### config.mk
export PLATFORM = asap7
export DESIGN_NAME = fetch_stage_flat
export DESIGN_NICKNAME = d
export VERILOG_FILES = /design/src/rtl/fetch_stage_pkg.sv /design/src/rtl/fetch_stage_if.sv /design/src/rtl/fetch_stage_if_id_reg.sv /design/src/rtl/fetch_stage.sv /design/src/flat_wrapper.sv
export SDC_FILE = /design/constraint.sdc
export NUM_CORES = 1
export LEC_CHECK = 0
export BUFFER_PORTS_ARGS = -buffer_cell BUFx2_ASAP7_75t_R
export CORE_ASPECT_RATIO = 1.1
export CORE_MARGIN = 1.2
export CORE_UTILIZATION = 55
export CORNER = BC
export DETAILED_ROUTE_END_ITERATION = 8
export PLACE_DENSITY_LB_ADDON = 0.3
export SYNTH_ARGS = -nofsm -noshare
export SYNTH_HDL_FRONTEND = slang
export SYNTH_HIERARCHICAL = 1
export SYNTH_MINIMUM_KEEP_SIZE = 0
export SYNTH_SLANG_ARGS = --single-unit
### constraint.sdc
# times in ps, capacitances in fF
create_clock -name CLK -period 550 [get_ports CLK]
set_clock_uncertainty 10 [all_clocks]
set_input_delay 0 -clock CLK [delete_from_list [all_inputs] [get_ports CLK]]
set_output_delay 0 -clock CLK [all_outputs]
set_load 1 [all_outputs]
### src/rtl/fetch_stage_pkg.sv
// fetch_stage_pkg: shared constants and FSM encoding for the fetch stage
package fetch_stage_pkg;
  localparam logic [31:0] HALT_WORD = 32'hFFFF_FFFF;
  localparam logic [31:0] NOP_WORD = 32'h0;
  typedef enum logic [1:0] {F_RUN, F_DRAIN, F_DONE} fstate_t;
endpackage

### src/rtl/fetch_stage_if.sv
// fetch_stage_if: instruction memory bus between fetch (master) and memory (slave)
interface fetch_stage_if #(parameter int ADDR_W = 9);
  logic [ADDR_W-1:0] imem_addr;
  logic [31:0] imem_rdata;
  modport master(output imem_addr, input imem_rdata);
  modport slave(input imem_addr, output imem_rdata);
endinterface

### src/rtl/fetch_stage_if_id_reg.sv
// if_id_reg: IF/ID pipeline register with bubble insertion and hold
module if_id_reg
  import fetch_stage_pkg::*;
(
  input  logic        CLK,
  input  logic        RST,
  input  logic        load,
  input  logic        bubble,
  input  logic [31:0] instr,
  input  logic [31:0] pc_plus4,
  output logic [31:0] instrD,
  output logic [31:0] pcPlus4D,
  output logic        flashB
);
  always_ff @(posedge CLK) begin
    if (RST || bubble) begin
      instrD   <= NOP_WORD;
      pcPlus4D <= 32'h0;
      flashB   <= 1'b1;
    end else if (load) begin
      instrD   <= instr;
      pcPlus4D <= pc_plus4;
      flashB   <= 1'b0;
    end
  end
endmodule

### src/rtl/fetch_stage.sv
// fetch_stage: PC, next-PC selection, halt drain FSM and IF/ID register
module fetch_stage
  import fetch_stage_pkg::*;
#(
  parameter int IMEM_DEPTH   = 512,
  parameter int ADDR_W       = 9,
  parameter int DRAIN_CYCLES = 4
) (
  input  logic                 CLK,
  input  logic                 RST,
  input  logic                 stallF,
  input  logic                 branchTakenD,
  input  logic [31:0]          branchTargetD,
  input  logic                 jumpD,
  input  logic [31:0]          jAddrD,
  fetch_stage_if.master        imem,
  output logic [31:0]          pcF,
  output logic [31:0]          instrD,
  output logic [31:0]          pcPlus4D,
  output logic                 flashB,
  output logic                 done
);
  localparam int CW = $clog2(DRAIN_CYCLES + 1);
  fstate_t state;
  logic [CW-1:0] cnt;
  logic [31:0] pc_plus4;
  logic halt_hit, redirect, run, load, bubble;
  always_comb begin
    imem.imem_addr = pcF[ADDR_W+1:2];
    pc_plus4 = pcF + 32'd4;
    halt_hit = (imem.imem_rdata == HALT_WORD) || (pcF[31:2] >= 30'(IMEM_DEPTH));
    redirect = branchTakenD || jumpD;
    run = (state == F_RUN) && !stallF;
    load = run && !redirect && !halt_hit;
    bubble = (state != F_RUN) || (run && (redirect || halt_hit));
  end
  always_ff @(posedge CLK) begin
    if (RST) begin
      pcF   <= 32'h0;
      state <= F_RUN;
      cnt   <= '0;
      done  <= 1'b0;
    end else begin
      case (state)
        F_RUN: if (!stallF) begin
          if (branchTakenD) pcF <= branchTargetD;
          else if (jumpD) pcF <= jAddrD;
          else if (halt_hit) begin
            state <= F_DRAIN;
            cnt   <= '0;
          end else pcF <= pc_plus4;
        end
        F_DRAIN: begin
          cnt <= cnt + 1'b1;
          if (cnt == CW'(DRAIN_CYCLES - 1)) state <= F_DONE;
        end
        default: done <= 1'b1;
      endcase
    end
  end
  if_id_reg u_if_id (
    .CLK(CLK),
    .RST(RST),
    .load(load),
    .bubble(bubble),
    .instr(imem.imem_rdata),
    .pc_plus4(pc_plus4),
    .instrD(instrD),
    .pcPlus4D(pcPlus4D),
    .flashB(flashB)
  );
endmodule
### src/flat_wrapper.sv
// flat-port wrapper written by rule: the top's interface ports become plain ports
module fetch_stage_flat import fetch_stage_pkg::*;
#(
  parameter int IMEM_DEPTH   = 512,
  parameter int ADDR_W       = 9,
  parameter int DRAIN_CYCLES = 4
)
  (CLK, RST, stallF, branchTakenD, branchTargetD, jumpD, jAddrD, pcF, instrD, pcPlus4D, flashB, done, imem_imem_addr, imem_imem_rdata);
  fetch_stage_if #(.ADDR_W(ADDR_W)) imem_i ();
  input  logic CLK;
  input  logic RST;
  input  logic stallF;
  input  logic branchTakenD;
  input  logic [31:0] branchTargetD;
  input  logic jumpD;
  input  logic [31:0] jAddrD;
  output logic [31:0] pcF;
  output logic [31:0] instrD;
  output logic [31:0] pcPlus4D;
  output logic flashB;
  output logic done;
  output wire logic [$bits(imem_i.imem_addr)-1:0] imem_imem_addr;
  input wire logic [$bits(imem_i.imem_rdata)-1:0] imem_imem_rdata;
  assign imem_imem_addr = imem_i.imem_addr;
  assign imem_i.imem_rdata = imem_imem_rdata;
  fetch_stage #(.IMEM_DEPTH(IMEM_DEPTH), .ADDR_W(ADDR_W), .DRAIN_CYCLES(DRAIN_CYCLES)) u_core (.CLK(CLK), .RST(RST), .stallF(stallF), .branchTakenD(branchTakenD), .branchTargetD(branchTargetD), .jumpD(jumpD), .jAddrD(jAddrD), .imem(imem_i), .pcF(pcF), .instrD(instrD), .pcPlus4D(pcPlus4D), .flashB(flashB), .done(done));
endmodule
==> impl_metrics.tcl, run 1 <==
set metrics [dict create \
    run_status "finished with violations" \
    violations "max-slew violations" \
    power.switching_uw 167 \
    start_util_pct 57.1 \
    clock_path_buffers 2 \
    slowest_delay_ps 54 \
    layout_worst_path_cycle_share_pct 70.3 \
    ys_seq_area_share_pct 36.4 \
    sw_frac_of_total_pct 27.1 \
    intPower_uw 450 \
    hold_path_class "input pin to flip-flop" \
    viasPerCell 6.49 \
    overflow 0 \
    die_w_um 14.1 \
    crit_path_end_kind "flip-flop" \
    finalHoldViolations 0 \
    antenna_cells 0 \
    cts_made_buffers 9 \
    fp.dieH_um 15.2 \
    fin_crit_ps 386 \
    holdWs_ps 2.28 \
    dr.pass1.iters 4 \
    critPathMostFrequentCell "AND5x1" \
    crit_fanout 129 \
    timing.fmax_mhz 2590 \
    setup_viol 0 \
    irDropWorstVdd_mv 2.36 \
    slew_violations 59 \
    power.density_nw_per_um2 5420 \
    netlist_instances 676 \
    worstPathArrival_ps 418 \
    wl_per_cell_um 1.88 \
    ys_ff_latch 103 \
    ant_nets 0 \
    routed_wl_um 2190 \
    core_um2 144 \
    cap_violations 0 \
    grt.total_usage_pct 11.8 \
    cp-start-kind "flip-flop" \
    crit_type "flip-flop to flip-flop" \
    postCtsSetupBuffers 0 \
    p_leak_nw 74.5 \
    tightest_slew_ps 353 \
    grt_first_pass_wirelength_um 3320 \
    path_buf_inv 1 \
    power_frac_clock_pct 27.9 \
    worstPathRequired_ps 582 \
    crit_family "simple AND/OR/NAND/NOR gates" \
    gp_congestion 0.544 \
    drc 0 \
    synth_nets 777 \
    cts_resized 0 \
    yosys_warnings 34 \
    num_rows 46 \
    drt_iter0_drc 222 \
    root_buffer "BUFx4" \
    num_io_pins 208 \
    drive_gt1_share_pct 62.7 \
    clock-sinks 103 \
    dp_hpwl_um 1430 \
    synth_area_um2 82.4 \
    clkTransAtPathRegs_ps 22 \
    portBuffers 207 \
    rsz0062_at_grt "false" \
    yosysUniqueCellTypes 34 \
    fin_tns_setup_ps 0 \
    first_global_vias 7075 \
    slew_headroom_pct -10.4 \
    postSynthAreaPerCell_um2 0.122 \
    critPathSlowestCell "DFFHQNx1" \
    pwr-share-comb_pct 22.8 \
    nets 1169 \
    grt_max_degree 130 \
    vias 7566 \
    htree_num_levels 3 \
    worstPathCellList "AND4x1, AND5x1, AND5x1, OA211x2, AND2x4, AND2x2, BUFx2, OA21x2" \
    finish.utilization_pct 78.9 \
    clock_latency_ps 50 \
    cts_tree "done" \
    seq_power_share_pct 49.3 \
    areaGrowthSynthToFinish_pct 38.1 \
    dieArea_um2 214 \
    hold_buffers 189 \
    reg2reg_slack_ps 164 \
]
-- power by group through the flow --
| stage | registers (mW) | clock network, mW | logic [mW] |
|---|---|---|---|
| after floorplan | 0.313 | 0 | 0.0737 |
| after global placement | 0.315 | 0 | 0.102 |
| after detailed placement | 0.315 | 0 | 0.103 |
| after CTS | 0.304 | 0.172 | 0.131 |
| after global routing | 0.305 | 0.180 | 0.146 |
| final | 0.304 | 0.172 | 0.141 |
-- cell families after synthesis --
logic type	synth area share, %
simple gates	25.8
xor+xnor	4.12
compound gates	22.1
flops	36.4
buf+inv	11.6
-- state kept, by name, summed over array words and instances (netlist names) --
signal	flops
u_core/cnt	3
u_core/done	1
u_core/pcF	32
u_core/state	2
u_core/u_if_id/flashB	1
u_core/u_if_id/instrD	32
u_core/u_if_id/pcPlus4D	32
-- cell usage after synthesis --
library cell,instances,area (µm²)
OA211x2,30,3.50
BUFx4f,3,0.350
OR2x4,1,0.117
AO21x1,11,0.962
OR4x1,10,1.02
OAI22x1,1,0.146
AO32x1,1,0.117
OR4x2,1,0.117
INVx1,106,4.64
NAND2x1,13,1.14
NOR2x1,72,6.30
AO222x2,1,0.175
XNOR2x1,2,0.350
BUFx2,36,2.62
OA21x2,75,7.65
BUFx3,2,0.175
AND5x1,7,0.816
AND2x2,81,7.09
XNOR2x2,17,2.73
OR3x1,8,0.700
AOI211x1,1,0.175
AO22x1,2,0.262
BUFx6f,12,1.75
OR5x1,5,0.583
AND3x1,6,0.525
OR2x2,8,0.700
OR3x2,4,0.408
AO221x1,23,3.35
AOI21x1,4,0.467
OAI21x1,12,1.40
AND4x1,13,1.33
DFFHQNx1,103,30.0
XOR2x2,2,0.321
OR3x4,3,0.394
-- worst paths after layout --
| path | from | to | depth (start not counted) |
|---|---|---|---|
| worst min-delay path | imem_imem_rdata[26] | u_core/u_if_id/instrD[26] | 6 |
| worst max-delay path | u_core/pcF[25] | u_core/u_if_id/instrD[4] | 8 |
| worst min register to register | u_core/u_if_id/flashB | u_core/u_if_id/flashB | 1 |
| worst max register to register | u_core/pcF[25] | u_core/u_if_id/instrD[4] | 8 |
-- through the flow --
step | cells | power (mW) | setup slack (ps) | cell area (µm²)
2_1_floorplan | 676 | 0.387 | 262 | 82.4
3_3_place_gp | 923 | 0.416 | 211 | 95.4
3_5_place_dp | 923 | 0.418 | 208 | 95.4
4_1_cts | 1128 | 0.607 | 210 | 111
5_1_grt | 1165 | 0.630 | 188 | 114
6_report | 1165 | 0.617 | 164 | 114
-- cell type report --
class	instances	area (µm²)
inverters	106	4.64
well taps	92	2.68
flip-flops and latches	103	30.0
clock inverters	3	0.292
fillers	611	30.4
clock buffers	13	1.57
repair buffers	434	31.7
multi-input cells	414	42.9
-- cell usage in the layout, fill, tap and decap left out, types with 5 or more instances in the layout --
cell      count
NOR2x1       72
OAI21x1      12
OR5x1         5
NAND2x1      13
OA21x2       75
AO21x1       11
OR3x1         8
DFFHQNx1    103
AO221x1      23
AND4x1       13
BUFx2       436
AND2x2       80
OR4x1        10
XNOR2x2      17
AND3x1        6
AND5x1        7
INVx1       106
BUFx4         9
OA211x2      30
OR2x2         8
-- worst min-delay path: stages --
cell and delay (ps):
BUFx2 10, BUFx2 13, BUFx2 12, AND2x2 12
BUFx2 12, OA21x2 16
-- layer usage --
layer	track usage [%]	part of all wire [%]	routed length, µm
M7	0	0	0
M6	0	0	0
M5	4.13	4.8	105
M4	4.38	12	256
M3	23.6	48	1050
M2	25.3	35	772
No activity file was read; power rests on OpenSTA's default activity.
==> inputs of run 2 (changes only) <==
CORE_UTILIZATION = 53   (was 55)
clock period = 410 ps   (was 550 ps; I/O delays follow)
==> run 2 against run 1 <==
Compared with the run above:
- the run now ends clean
- sequential share of layout area barely moved
- register-to-register slack lost 94 ps
- combinational power is 35% higher
- count of clock-buffer cells in the layout increased by 2
- sequential power increased by 34%
- critical path depth rose by 1
- total power is 31% higher
- worst setup slack got worse by 94 ps
- final cell count increased by 0.34%
- hold slack improved by 1.2 ps
- non-clock buffer count up 3
- clock power increased by 20%
==> impl_metrics.tcl, run 2 (synthesis gave the netlist of run 1 again) <==
set metrics [dict create \
    post_dp_cell_area_um2 95.9 \
    routed_wl_um 2270 \
    finalHoldViolations 0 \
    crit_path_end_kind "flip-flop" \
    cts_tree "done" \
    design_area_um2 114 \
    grt.total_usage_pct 11.5 \
    ant_nets 0 \
    first_global_vias 7065 \
    num_io_pins 208 \
    worstPathArrival_ps 371 \
    reg2reg_slack_ps 70 \
    wl_per_cell_um 1.94 \
    drive_gt1_share_pct 62.8 \
    viasPerCell 6.60 \
    slew_headroom_pct 51.9 \
    layout_worst_path_cycle_share_pct 83.0 \
    cts_made_buffers 9 \
    cp-start-kind "flip-flop" \
    final_common_cell "BUFx2" \
    hold_buffers 189 \
    final_cell_mix "437 x BUFx2, 106 x INVx1, 103 x DFFHQNx1, 80 x AND2x2, 75 x OA21x2" \
    dieArea_um2 221 \
    n_fill_cell 654 \
    num_rows 47 \
    ff2ff_path_depth 9 \
    tightest_slew_ps 154 \
    htree_num_levels 3 \
    vias 7719 \
    drt_iter0_drc 218 \
    timing.fmax_mhz 2940 \
    hold_path_depth 6 \
    fin_crit_ps 340 \
    worstPathRequired_ps 441 \
    cts_resized 0 \
    postCtsSetupBuffers 0 \
    clock-sinks 103 \
    overflow 0 \
    grt_first_pass_wirelength_um 3380 \
    drc 0 \
    slew_violations 0 \
    rsz0062_at_grt "false" \
    clock_path_buffers 2 \
    crit_path_start "u_core/pcF[25]" \
    dp_hpwl_um 1440 \
    irDropWorstVdd_mv 2.78 \
    setup_viol 0 \
    p_leak_nw 74.8 \
    hold_path_class "input pin to flip-flop" \
    reg2reg_to "u_core/u_if_id/instrD[16]" \
    rr_startpoint "u_core/pcF[25]" \
    gp_congestion 0.556 \
    start_util_pct 54.9 \
    dr.pass1.iters 6 \
    fp.dieH_um 15.5 \
    min_from "imem_imem_rdata[24]" \
    die_w_um 14.3 \
    antenna_cells 0 \
    reg.largest.list "u_core/pcF (32), u_core/u_if_id/instrD (32), u_core/u_if_id/pcPlus4D (32)" \
    holdPathEnd "u_core/u_if_id/instrD[24]" \
    power.density_nw_per_um2 7070 \
    crit_fanout 48 \
    clkTransAtPathRegs_ps 21 \
    cap_violations 0 \
    clock_latency_ps 49 \
    fin_tns_setup_ps 0 \
    areaGrowthSynthToFinish_pct 38.3 \
    crit_type "flip-flop to flip-flop" \
    core_um2 150 \
    root_buffer "BUFx4" \
    portBuffers 207 \
    nets 1172 \
    run_status "completed" \
    grt_max_degree 49 \
]
-- run 2: changes by cell type in the layout (fill, tap and decap cells not counted), sizes merged --
cell,previous run,this run
BUF,447,452
INV,109,106
-- run 2: worst max path at each step --
stage | endpoint | cells after the start | slack (ps)
4_1_cts | u_core/u_if_id/instrD[22] | 9 | 91
3_5_place_dp | u_core/u_if_id/pcPlus4D[31] | 8 | 100
6_report | u_core/u_if_id/instrD[16] | 9 | 70
3_3_place_gp | u_core/u_if_id/pcPlus4D[23] | 8 | 105
5_1_grt | u_core/u_if_id/instrD[16] | 9 | 74
2_1_floorplan | u_core/u_if_id/pcPlus4D[31] | 10 | 122
-- run 2: area by class of cell --
type                    instances  area (µm²)  area share (%)
multi-input cells             414        42.9            37.6
clock buffers                  15        1.56            1.37
flip-flops and latches        103        30.0            26.4
inverters                     106        4.64            4.07
repair buffers                437        32.1            28.2
well taps                      94        2.74            2.41
-- run 2: metrics by stage --
step                      hold WS, ps  instances  utilization, %  worst slack [ps]  power (mW)
after CTS                       -23.2       1132            74.1              91.4       0.789
after global routing             1.24       1169            75.9              73.9       0.822
after floorplan                  2.24        676               -               122       0.519
final                            3.44       1169            75.9              69.6       0.805
after global placement           12.6        928            63.9               105       0.559
after detailed placement         13.0        928            63.9               100       0.560
-- run 2: report_power, final --
part | internal, mW | total, mW | switching [mW]
Combinational | 0.112 | 0.191 | 0.0789
Sequential | 0.392 | 0.408 | 0.0161
Clock | 0.0873 | 0.207 | 0.119
-- run 2: metal layers --
layer / track usage, % / routed length, µm
M2: 24.9 / 806
M7: 0 / 0
M4: 3.87 / 256
M5: 3.83 / 96
M3: 23.3 / 1110
M6: 0 / 0
-- run 2: critical path, cell delays in order, from the launching register on --
cell and delay, ps:
DFFHQNx1 56, AND4x1 27, AND5x1 30, AND5x1 31, OA211x2 23, AND2x4 32, BUFx3 41, AND2x2 20
BUFx2 13, OA21x2 15
==> inputs of run 3 (changes only) <==
CORE_UTILIZATION = 48   (was 53)
clock period = 280 ps   (was 410 ps; I/O delays follow)
==> run 3 against run 2 <==
Compared with the run above:
- core utilization is 5.8 points lower
- clock power increased by 100%
- first-iteration DRC count shrank 9.2%
- combinational power grew 54%
- hold slack lost 1.2 ps
- critical endpoint is now u_core/u_if_id/pcPlus4D[31]
- via count shrank 2.1%
- critical path depth fell by 1
- global-route usage shrank 0.79 points
==> impl_metrics.tcl, run 3 (synthesis gave the netlist of run 1 again) <==
set metrics [dict create \
    design_area_um2 118 \
    timing.fmax_mhz 3660 \
    path_buf_inv 0 \
    worstPathArrival_ps 313 \
    num_io_pins 208 \
    setup_viol 0 \
    slowest_delay_ps 42 \
    sw_frac_of_total_pct 25.2 \
    total_power_mw 1.31 \
    cap_violations 0 \
    antenna_cells 0 \
    cts_made_buffers 9 \
    pwr-share-comb_pct 22.5 \
    routed_wl_um 2220 \
    finalHoldViolations 0 \
    drive_gt1_share_pct 63.9 \
    power.density_nw_per_um2 11100 \
    grt_max_degree 46 \
    clock-sinks 103 \
    dp_hpwl_um 1510 \
    grt.total_usage_pct 10.7 \
    crit_fanout 7 \
    intPower_uw 976 \
    hold_path_class "input pin to flip-flop" \
    seq_power_share_pct 45.1 \
    slew_headroom_pct 54.8 \
    first_global_vias 7134 \
    cp-start-kind "flip-flop" \
    viasPerCell 6.27 \
    start_util_pct 49.1 \
    num_rows 50 \
    drt_iter0_drc 198 \
    grt_first_pass_wirelength_um 3420 \
    clkTransAtPathRegs_ps 23 \
    gp_congestion 0.547 \
    drc 0 \
    fp.dieH_um 16.1 \
    die_w_um 14.9 \
    run_status "completed" \
    wl_per_cell_um 1.85 \
    ant_nets 0 \
    p_leak_nw 79.1 \
    power_frac_clock_pct 32.4 \
    final_cell_mix "437 x BUFx2, 106 x INVx1, 102 x DFFHQNx1, 80 x AND2x2, 76 x OA21x2" \
    crit_family "simple AND/OR/NAND/NOR gates" \
    root_buffer "BUFx4" \
    critPathSlowestCell "OR5x1" \
    critPathMostFrequentCell "OR3x2" \
    dr.pass1.iters 4 \
    power.switching_uw 329 \
    htree_num_levels 3 \
    clock_latency_ps 50 \
    post_dp_cell_area_um2 98.3 \
    cts_tree "done" \
    reg2reg_slack_ps 7 \
    worstPathCellList "OR5x1, OR3x2, OR4x2, OR3x2, OR4x1, XNOR2x1, AND2x2, OA21x2" \
    nets 1200 \
    core_um2 168 \
    rsz0062_at_grt "false" \
    slew_violations 0 \
    reg.largest.list "u_core/pcF (32), u_core/u_if_id/instrD (32), u_core/u_if_id/pcPlus4D (32)" \
    crit_type "flip-flop to flip-flop" \
    overflow 0 \
    vias 7554 \
    clock_path_buffers 2 \
    tightest_slew_ps 145 \
    areaGrowthSynthToFinish_pct 42.8 \
    worstPathRequired_ps 320 \
    irDropWorstVdd_mv 5.09 \
    final_common_cell "BUFx2" \
    portBuffers 207 \
    fin_crit_ps 273 \
    crit_path_end_kind "flip-flop" \
    dieArea_um2 240 \
    layout_worst_path_cycle_share_pct 97.6 \
]
run 3: cell count changes in the layout (fill, tap and decap cells not counted), sizes merged:
cell  change
INV       +2
OA21      +1
BUF      +26
run 3: power by group through the flow:
stage               clock, mW  sequential (mW)  combinational [mW]
floorplan                   0            0.615               0.145
global placement            0            0.611               0.220
detailed placement          0            0.611               0.222
CTS                     0.425            0.589               0.278
global route            0.440            0.590               0.305
finish                  0.423            0.589               0.294
run 3: tightest hold or removal path, stage by stage:
cell	delay (ps)
BUFx2	10
BUFx2	13
BUFx2	12
AND2x2	12
BUFx2	12
OA21x2	15
run 3: layout make-up:
type                    instances  area (µm²)
repair buffers                464        34.5
clock buffers                  14        2.38
clock inverters                 2       0.146
well taps                     100        2.92
inverters                     106        4.64
flip-flops and latches        103        30.0
multi-input cells             415        43.0
fillers                       840        50.0
run 3: through the flow:
step | setup TNS [ps] | worst slack, ps | cells | hold slack, ps | util [%]
3_5_place_dp | 0 | 2.79 | 958 | 13.7 | 58.6
2_1_floorplan | -15.8 | -4.78 | 676 | 3.67 | -
4_1_cts | 0 | 1.45 | 1172 | -20.3 | 68.7
6_report | 0 | 6.70 | 1204 | 2.21 | 70.2
5_1_grt | 0 | 2.41 | 1204 | 0.194 | 70.2
3_3_place_gp | 0 | 5.99 | 958 | 12.7 | 58.6
run 3: timing repair:
item                                    4_1_cts  5_1_grt
gates resized for setup                       0        2
setup buffers                                 0        1
hold buffers                                198       30
endpoints found under the setup margin        0       10
endpoints found under the hold margin        82       22
run 3: worst paths after layout:
kind | startpoint | end | depth (start not counted)
min reg2reg | u_core/u_if_id/flashB | u_core/u_if_id/flashB | 1
max reg2reg | u_core/pcF[9] | u_core/u_if_id/pcPlus4D[31] | 8
max | u_core/pcF[9] | u_core/u_if_id/pcPlus4D[31] | 8
min | imem_imem_rdata[3] | u_core/u_if_id/instrD[3] | 6
run 3: metal layers:
metal	vias to the layer above	routed length (µm)	GRT usage, %
M3	536	1090	22.3
M1	3068	-	-
M7	-	0	0
M6	0	0	0
M2	3837	806	22.5
M5	0	104	3.87
M4	113	225	3.41
